===== config.mk =====
export PLATFORM = ihp-sg13g2
export DESIGN_NAME = axi_outstanding_limiter
export DESIGN_NICKNAME = d
export VERILOG_FILES = /design/src/rtl/axi_outstanding_limiter.sv
export SDC_FILE = /design/constraint.sdc
export NUM_CORES = 1
export LEC_CHECK = 0
export BUFFER_PORTS_ARGS = -buffer_cell sg13g2_buf_4
export CAP_MARGIN = 20
export CORE_AREA = 18 18 479 482
export CTS_CLUSTER_SIZE = 6
export DETAILED_ROUTE_END_ITERATION = 6
export DIE_AREA = 0 0 497 500
export PLACE_DENSITY = 0.3
export SLEW_MARGIN = 20
export SYNTH_ARGS = -nofsm -noshare
export SYNTH_HDL_FRONTEND = slang
export SYNTH_SLANG_ARGS = --single-unit
export TNS_END_PERCENT = 20

===== constraint.sdc =====
create_clock -name clk -period 1.6 [get_ports clk]
set_clock_uncertainty 0.15 [all_clocks]
set_input_delay 0.08 -clock clk [delete_from_list [all_inputs] [get_ports clk]]
set_output_delay 0.08 -clock clk [all_outputs]
set_load 0.02 [all_outputs]

===== src/rtl/axi_outstanding_limiter.sv =====
// AXI4 outstanding-burst limiter between the cluster interconnect master port
// (s_*) and the NoC (m_*). Payloads pass combinationally. AW/AR are throttled
// by per-direction outstanding counters. W beats are held back until their AW
// has been accepted. Underflowing responses are reported as sticky error flags.
module axi_outstanding_limiter #(
    parameter int MAX_WR_OUTS = 8,
    parameter int MAX_RD_OUTS = 8
) (
    input  logic         clk,
    input  logic         rst,
    // upstream AW
    input  logic [3:0]   s_awid,
    input  logic [47:0]  s_awaddr,
    input  logic [7:0]   s_awlen,
    input  logic [2:0]   s_awsize,
    input  logic [1:0]   s_awburst,
    input  logic         s_awlock,
    input  logic [3:0]   s_awcache,
    input  logic [2:0]   s_awprot,
    input  logic [3:0]   s_awqos,
    input  logic         s_awvalid,
    output logic         s_awready,
    // upstream W
    input  logic [255:0] s_wdata,
    input  logic [31:0]  s_wstrb,
    input  logic         s_wlast,
    input  logic         s_wvalid,
    output logic         s_wready,
    // upstream B
    output logic [1:0]   s_bresp,
    output logic [3:0]   s_bid,
    output logic         s_bvalid,
    input  logic         s_bready,
    // upstream AR
    input  logic [3:0]   s_arid,
    input  logic [47:0]  s_araddr,
    input  logic [7:0]   s_arlen,
    input  logic [2:0]   s_arsize,
    input  logic [1:0]   s_arburst,
    input  logic         s_arlock,
    input  logic [3:0]   s_arcache,
    input  logic [2:0]   s_arprot,
    input  logic [3:0]   s_arqos,
    input  logic         s_arvalid,
    output logic         s_arready,
    // upstream R
    output logic [255:0] s_rdata,
    output logic [1:0]   s_rresp,
    output logic [3:0]   s_rid,
    output logic         s_rlast,
    output logic         s_rvalid,
    input  logic         s_rready,
    // NoC AW
    output logic [3:0]   m_awid,
    output logic [47:0]  m_awaddr,
    output logic [7:0]   m_awlen,
    output logic [2:0]   m_awsize,
    output logic [1:0]   m_awburst,
    output logic         m_awlock,
    output logic [3:0]   m_awcache,
    output logic [2:0]   m_awprot,
    output logic [3:0]   m_awqos,
    output logic         m_awvalid,
    input  logic         m_awready,
    // NoC W
    output logic [255:0] m_wdata,
    output logic [31:0]  m_wstrb,
    output logic         m_wlast,
    output logic         m_wvalid,
    input  logic         m_wready,
    // NoC B
    input  logic [1:0]   m_bresp,
    input  logic [3:0]   m_bid,
    input  logic         m_bvalid,
    output logic         m_bready,
    // NoC AR
    output logic [3:0]   m_arid,
    output logic [47:0]  m_araddr,
    output logic [7:0]   m_arlen,
    output logic [2:0]   m_arsize,
    output logic [1:0]   m_arburst,
    output logic         m_arlock,
    output logic [3:0]   m_arcache,
    output logic [2:0]   m_arprot,
    output logic [3:0]   m_arqos,
    output logic         m_arvalid,
    input  logic         m_arready,
    // NoC R
    input  logic [255:0] m_rdata,
    input  logic [1:0]   m_rresp,
    input  logic [3:0]   m_rid,
    input  logic         m_rlast,
    input  logic         m_rvalid,
    output logic         m_rready,
    // status
    output logic [3:0]   wr_outstanding,
    output logic [3:0]   rd_outstanding,
    output logic [1:0]   err_underflow,
    input  logic         err_clr
);

    localparam logic [3:0] WR_MAX = 4'(MAX_WR_OUTS);
    localparam logic [3:0] RD_MAX = 4'(MAX_RD_OUTS);

    logic [3:0] wr_cnt, rd_cnt, w_credit;
    logic [3:0] wr_cnt_next, rd_cnt_next, w_credit_next, w_credit_raw;
    logic [1:0] err_set;
    logic       wr_full, rd_full, w_open;
    logic       aw_hs, b_hs, wl_hs, ar_hs, rl_hs;

    // payload pass-through, zero latency
    assign m_awid    = s_awid;
    assign m_awaddr  = s_awaddr;
    assign m_awlen   = s_awlen;
    assign m_awsize  = s_awsize;
    assign m_awburst = s_awburst;
    assign m_awlock  = s_awlock;
    assign m_awcache = s_awcache;
    assign m_awprot  = s_awprot;
    assign m_awqos   = s_awqos;
    assign m_wdata   = s_wdata;
    assign m_wstrb   = s_wstrb;
    assign m_wlast   = s_wlast;
    assign s_bresp   = m_bresp;
    assign s_bid     = m_bid;
    assign m_arid    = s_arid;
    assign m_araddr  = s_araddr;
    assign m_arlen   = s_arlen;
    assign m_arsize  = s_arsize;
    assign m_arburst = s_arburst;
    assign m_arlock  = s_arlock;
    assign m_arcache = s_arcache;
    assign m_arprot  = s_arprot;
    assign m_arqos   = s_arqos;
    assign s_rdata   = m_rdata;
    assign s_rresp   = m_rresp;
    assign s_rid     = m_rid;
    assign s_rlast   = m_rlast;

    // full only rises on our own address handshake, so a held valid is never retracted
    assign wr_full   = (wr_cnt == WR_MAX);
    assign rd_full   = (rd_cnt == RD_MAX);
    assign w_open    = (w_credit != 4'd0);

    assign m_awvalid = s_awvalid & ~wr_full;
    assign s_awready = m_awready & ~wr_full;
    assign m_wvalid  = s_wvalid & w_open;
    assign s_wready  = m_wready & w_open;
    assign s_bvalid  = m_bvalid;
    assign m_bready  = s_bready;
    assign m_arvalid = s_arvalid & ~rd_full;
    assign s_arready = m_arready & ~rd_full;
    assign s_rvalid  = m_rvalid;
    assign m_rready  = s_rready;

    assign aw_hs = m_awvalid & m_awready;
    assign b_hs  = m_bvalid & s_bready;
    assign wl_hs = m_wvalid & m_wready & s_wlast;
    assign ar_hs = m_arvalid & m_arready;
    assign rl_hs = m_rvalid & s_rready & m_rlast;

    assign err_set = {rl_hs & (rd_cnt == 4'd0), b_hs & (wr_cnt == 4'd0)};

    assign wr_outstanding = wr_cnt;
    assign rd_outstanding = rd_cnt;

    // next-state of counters; decrements saturate at zero, credit never exceeds wr_cnt
    always_comb begin
        wr_cnt_next = wr_cnt;
        if (aw_hs && !b_hs)
            wr_cnt_next = wr_cnt + 4'd1;
        else if (b_hs && !aw_hs && wr_cnt != 4'd0)
            wr_cnt_next = wr_cnt - 4'd1;

        rd_cnt_next = rd_cnt;
        if (ar_hs && !rl_hs)
            rd_cnt_next = rd_cnt + 4'd1;
        else if (rl_hs && !ar_hs && rd_cnt != 4'd0)
            rd_cnt_next = rd_cnt - 4'd1;

        w_credit_raw = w_credit;
        if (aw_hs && !wl_hs)
            w_credit_raw = w_credit + 4'd1;
        else if (wl_hs && !aw_hs && w_credit != 4'd0)
            w_credit_raw = w_credit - 4'd1;
        w_credit_next = (w_credit_raw > wr_cnt_next) ? wr_cnt_next : w_credit_raw;
    end

    // state registers; a same-cycle error set overrides the clear
    always_ff @(posedge clk or posedge rst) begin
        if (rst) begin
            wr_cnt        <= 4'd0;
            rd_cnt        <= 4'd0;
            w_credit      <= 4'd0;
            err_underflow <= 2'b00;
        end else begin
            wr_cnt        <= wr_cnt_next;
            rd_cnt        <= rd_cnt_next;
            w_credit      <= w_credit_next;
            err_underflow <= (err_underflow & {2{~err_clr}}) | err_set;
        end
    end

endmodule


After elaboration in Yosys (flattened, before gate mapping):

Cells that the tools add are included.

* register bits after elaboration: 14
* input port bits: 725

* eq/ne operators: 2
* bitwise logic cells: 20
* $add $sub $neg: 6
* reduce and logical (&&, ||, !) cells: 20
* mux-type cells: 7
* magnitude comparators: 1

Operator list (count)
* $mux 4: 7
* $and 1x1->1: 15
* $add 4x1->4 const B: 3
* $reduce_bool 4->1: 3
* $sub 4x1->4 const B: 3
* $logic_and 1x1->1: 9
* $eq 4x4->1 const B: 2
* $logic_not 4->1: 2
* $logic_not 1->1: 5
* $gt 4x4->1: 1
* $not 1->1: 3
* $and 2x2->2: 1
* $or 2x2->2: 1
* $reduce_bool 2->1: 1

Depth between registers and ports, before layout:

* depth in word-level cells: 11
* depth in mapped cells: 9
* gate-level depth less buffers: 8

Least setup slack after synthesis:

No wires, ideal clock.

* path kind: reg2reg
* start: register wr_cnt[2] (netlist: wr_outstanding[2])
* end: register w_credit[1]
* library setup time: 122 ps
* arrival: 1444 ps
* slack: -116 ps
* period minus slack after synthesis: 1716 ps
* required time: 1328 ps
* stages on the path, launching flop included: 9
* path through: dfrbpq_1 -> nor3_2 -> a21o_1 -> mux2_1 -> a22oi_1 -> or2_1 -> nand3_1 -> a221oi_1 -> mux2_1

* longest elaborated chain between the ends: 11
* elaborated cells on any way between the ends: 20
* classes of those cells: add/sub: 2; order compare: 1; eq/ne: 1; mux: 5; bitwise: 3; reduce/logical: 8

Ends and longest elaborated chain
* start, declared: RTL line 105 `logic [3:0] wr_cnt, rd_cnt, w_credit;`
* start signal, assigned: RTL line 197 `wr_cnt <= wr_cnt_next;`
* $eq 4x4->1: RTL line 141 `assign wr_full = (wr_cnt == WR_MAX);`
* $not 1->1: RTL line 145 `assign m_awvalid = s_awvalid & ~wr_full;`
* $and 1x1->1: RTL line 145
* $and 1x1->1: RTL line 156 `assign aw_hs = m_awvalid & m_awready;`
* $logic_not 1->1: RTL line 172, 184
* $logic_and 1x1->1 (on tied branches) (2 in a row): RTL line 184, 172
* $mux 4 (on tied branches): RTL line 184, 172
* $mux 4 (on tied branches): RTL line 182, 170
* $gt 4x4->1: RTL line 186 `w_credit_next = (w_credit_raw > wr_cnt_next) ? wr_cnt_next : w_credit_raw;`
* $mux 4 *: RTL line 186
* named net w_credit_next[1]: RTL line 106 `logic [3:0] wr_cnt_next, rd_cnt_next, w_credit_next, w_credit_raw;`
* end signal, assigned: RTL line 199 `w_credit <= w_credit_next;`
* end, declared: RTL line 105

The timed path passes the listed nets; every way through them passes the cells marked *.
A chain may end at the register's enable or synchronous reset.

Final worst setup path:

* start: register wr_cnt[1] (netlist: wr_outstanding[1])
* end: register w_credit[1]

Same word-level chain as after synthesis.

==> reports/results.ini <==
[logic_synthesis]
synth-seq-cells = 14
synth.area.top_cells = buf_1, dfrbpq_1, mux2_1
synth-xor-area-share_pct = 0.402
synth_cells = 862
syn-num-nets = 1587
synth-simple-area-share_pct = 9.82
ys_types = 34
synth_comb_area_leader = buffers and inverters
syn_area_um2 = 7220
yosys.area.top_type_share_pct = 71.9
synth.area.mux_share_pct = 2.01
synth_compound_area_share_pct = 4.47
synth_area_per_cell_um2 = 8.38
synth.largest_area_cell = buf_1
synth_warnings = 1
ys_seq_area_share_pct = 9.50

[placement]
gp_congestion = 0.880
post-place-cells = 229
dp_hpwl_um = 202000
dp_slack_ns = -0.161
placed_cell_area_um2 = 2850
port-buffer-count = 36

[clock_network]
holdBufCountCts = 0
cts_tree = built
clk_pin_slew_ns = 0.02
clockBufferDepth = 2
cts_buffers = 3
clock_sinks = 14
cts_htree_levels = 1
clock-root-buffer = buf_16
insertion_delay_ns = 0.12

[final_layout]
final_common_cell = buf_1
drive_above_1_share_pct = 22.9
most-common-layout-cells = buf_1, buf_4, nand2_1
syn_to_final_growth_pct = -57.6
fin_util_pct = 1.44
fin_area_um2 = 3060
final.fill_count = 16600
final_cells = 240
antenna_cells = 0
fin_nets = 966

[timing]
fin_ws_ns = -0.138
whs_ns = 0.0100
tightest_slew_ns = 0.251
setup_viol = 2
final.setup.tns_ns = -0.270
rsz0062_at_grt = yes
hold_viol = 0
fmax_mhz = 575
timing.final.crit_share_pct = 109
fin_crit_ns = 1.74
drv_slew = 0
drv_fanout = 0
slew_headroom_pct = 90.0

[power_and_ir_drop]
powerDensity_nw_per_um2 = 666
p_comb_share_pct = 46.1
vdd_drop_max_uv = 4760
p_total_mw = 2.04
power.share.clock_pct = 19.7
netSwitchingFraction_pct = 33.2
p_int_mw = 1.35
leakage_nw = 13000
pwr-share-seq_pct = 34.2
p_sw_mw = 0.678

[worst_setup_path]
cp_data_arrival_time_ns = 1.59
crit_path_end_kind = flip-flop
crit_chain = nor3_2 -> a21o_2 -> mux2_1 -> a22oi_1 -> or2_1 -> nand3_1 -> a221oi_1 -> mux2_1
crit_required_ns = 1.45
r2r_cells = 8
crit_top_cell = mux2_1
rr_startpoint = wr_outstanding[1]
regToRegEndpoint = w_credit[1]
path_delay_family = compound AO/OA/AOI/OAI gates
path_class = flip-flop to flip-flop
reg2reg_slack_ns = -0.14
slowest_stage = a221oi_1
cpPeakStageDelay_ns = 0.25
worstPathMaxFanout = 4
startpoint_type = flip-flop
cp_num_buf_inv = 0

[global_routing]
grt_usage_pct = 10.4
grt_antenna_before_repair = 0
grt_first_pass_wirelength_um = 216000
globalRouteOverflowTotal = 0
grt_pass1_vias = 2654
grt_max_degree = 9

[routing]
via_count = 2531
drtIter0Drc = 228
drcViolationCount = 0
routedWlPerCell_um = 861
viasPerCell = 10.5
totalWireLength_um = 207000
dr.pass1.iters = 4
ant_nets = 0

[flow_run]
cap_violations = 0

[run_status]
violations = negative setup slack
outcome = complete, but fails checks

[min_path]
hold-path-cell-count = 0
hp-class = input port to output pin
min_from = s_wstrb[17]
whs_endpoint = m_wstrb[17]

[floorplan]
die-area_um2 = 249000
tapCellCount = 0
rows = 122
die_y_um = 500
fp.coreArea_um2 = 212000
start_util_pct = 3.40
chipWidth_um = 497
ios = 1457

==> power groups by stage <==
stage | logic [mW] | registers, mW | clock network, mW
6_report | 0.941 | 0.698 | 0.402
4_1_cts | 0.928 | 0.696 | 0.391
3_3_place_gp | 0.892 | 0.700 | 0
3_5_place_dp | 0.884 | 0.697 | 0
5_1_grt | 1.03 | 0.706 | 0.404
2_1_floorplan | 1.33 | 0.751 | 0
==> state kept, by name, indices dropped and copies added (netlist names) <==
| register | count |
|---|---|
| err_underflow | 2 |
| w_credit | 4 |
| wr_outstanding | 4 |
| rd_outstanding | 4 |
==> what timing repair did <==
action,4_1_cts,5_1_grt
endpoints found under the setup margin,2,3
pin swaps,4,5
resized for setup,2,4
setup buffers,8,0
==> logic make-up (layout without fill, tap and decap cells) <==
logic type	count (synthesis)	in the layout
flip-flops	14	14
multiplexers	8	8
buffers and inverters	731	109
XOR/XNOR	2	2
AND/OR/NAND/NOR	76	76
AO/OA/AOI/OAI	31	31
==> routing by layer <==
metal	up-vias	share of wire (%)	track usage [%]	wire length, µm
Metal1	712	-	-	-
Metal2	1457	40	18.3	81900
Metal3	306	54	20.1	111000
Metal4	56	5.3	2.45	10900
Metal5	-	1.5	0.582	3180
==> Yosys cell counts <==
cell and count:
mux2_1 8, buf_1 716, buf_8 2, nand2_1 16, nor3_2 1, nor4_1 1
and3_1 1, xnor2_1 1, a21oi_2 2, nand4_1 4, and2_1 9, nand3_1 9
nor2b_1 4, a21o_1 3, and2_2 2, nor3_1 6, a22oi_1 2, or2_1 1
dfrbpq_1 14, buf_4 1, a221oi_1 3, a21oi_1 9, nand2b_1 5, nand2_2 2
nor2_1 7, inv_1 10, or3_1 1, or4_2 1, or2_2 1, buf_2 2
or4_1 2, o21ai_1 12, nand3b_1 3, xor2_1 1
==> area by class of cell <==
class / count / area, µm² / share of cell area (%)
Sequential cell: 14 / 689 / 22.5
Timing Repair Buffer: 95 / 962 / 31.4
Inverter: 10 / 54.4 / 1.78
Multi-Input combinational cell: 117 / 1210 / 39.6
Clock buffer: 4 / 143 / 4.68
==> how the worst max path moves through the flow <==
| stage | startpoint | endpoint | slack, ns | cells past startpoint |
|---|---|---|---|---|
| after floorplan | wr_outstanding[2] | w_credit[1] | -0.09 | 8 |
| after global placement | wr_outstanding[1] | w_credit[0] | -0.17 | 9 |
| after detailed placement | wr_outstanding[1] | w_credit[0] | -0.16 | 9 |
| after CTS | wr_outstanding[2] | w_credit[1] | -0.13 | 8 |
| after global routing | wr_outstanding[1] | w_credit[0] | -0.20 | 8 |
| final | wr_outstanding[1] | w_credit[1] | -0.14 | 8 |
==> worst reg2reg max path: stages (launching register included) <==
cell	delay, ns
dfrbpq_2	0.18
nor3_2	0.11
a21o_2	0.16
mux2_1	0.17
a22oi_1	0.15
or2_1	0.14
nand3_1	0.09
a221oi_1	0.25
mux2_1	0.21
Note: power is estimated with default switching activity, not from simulation.
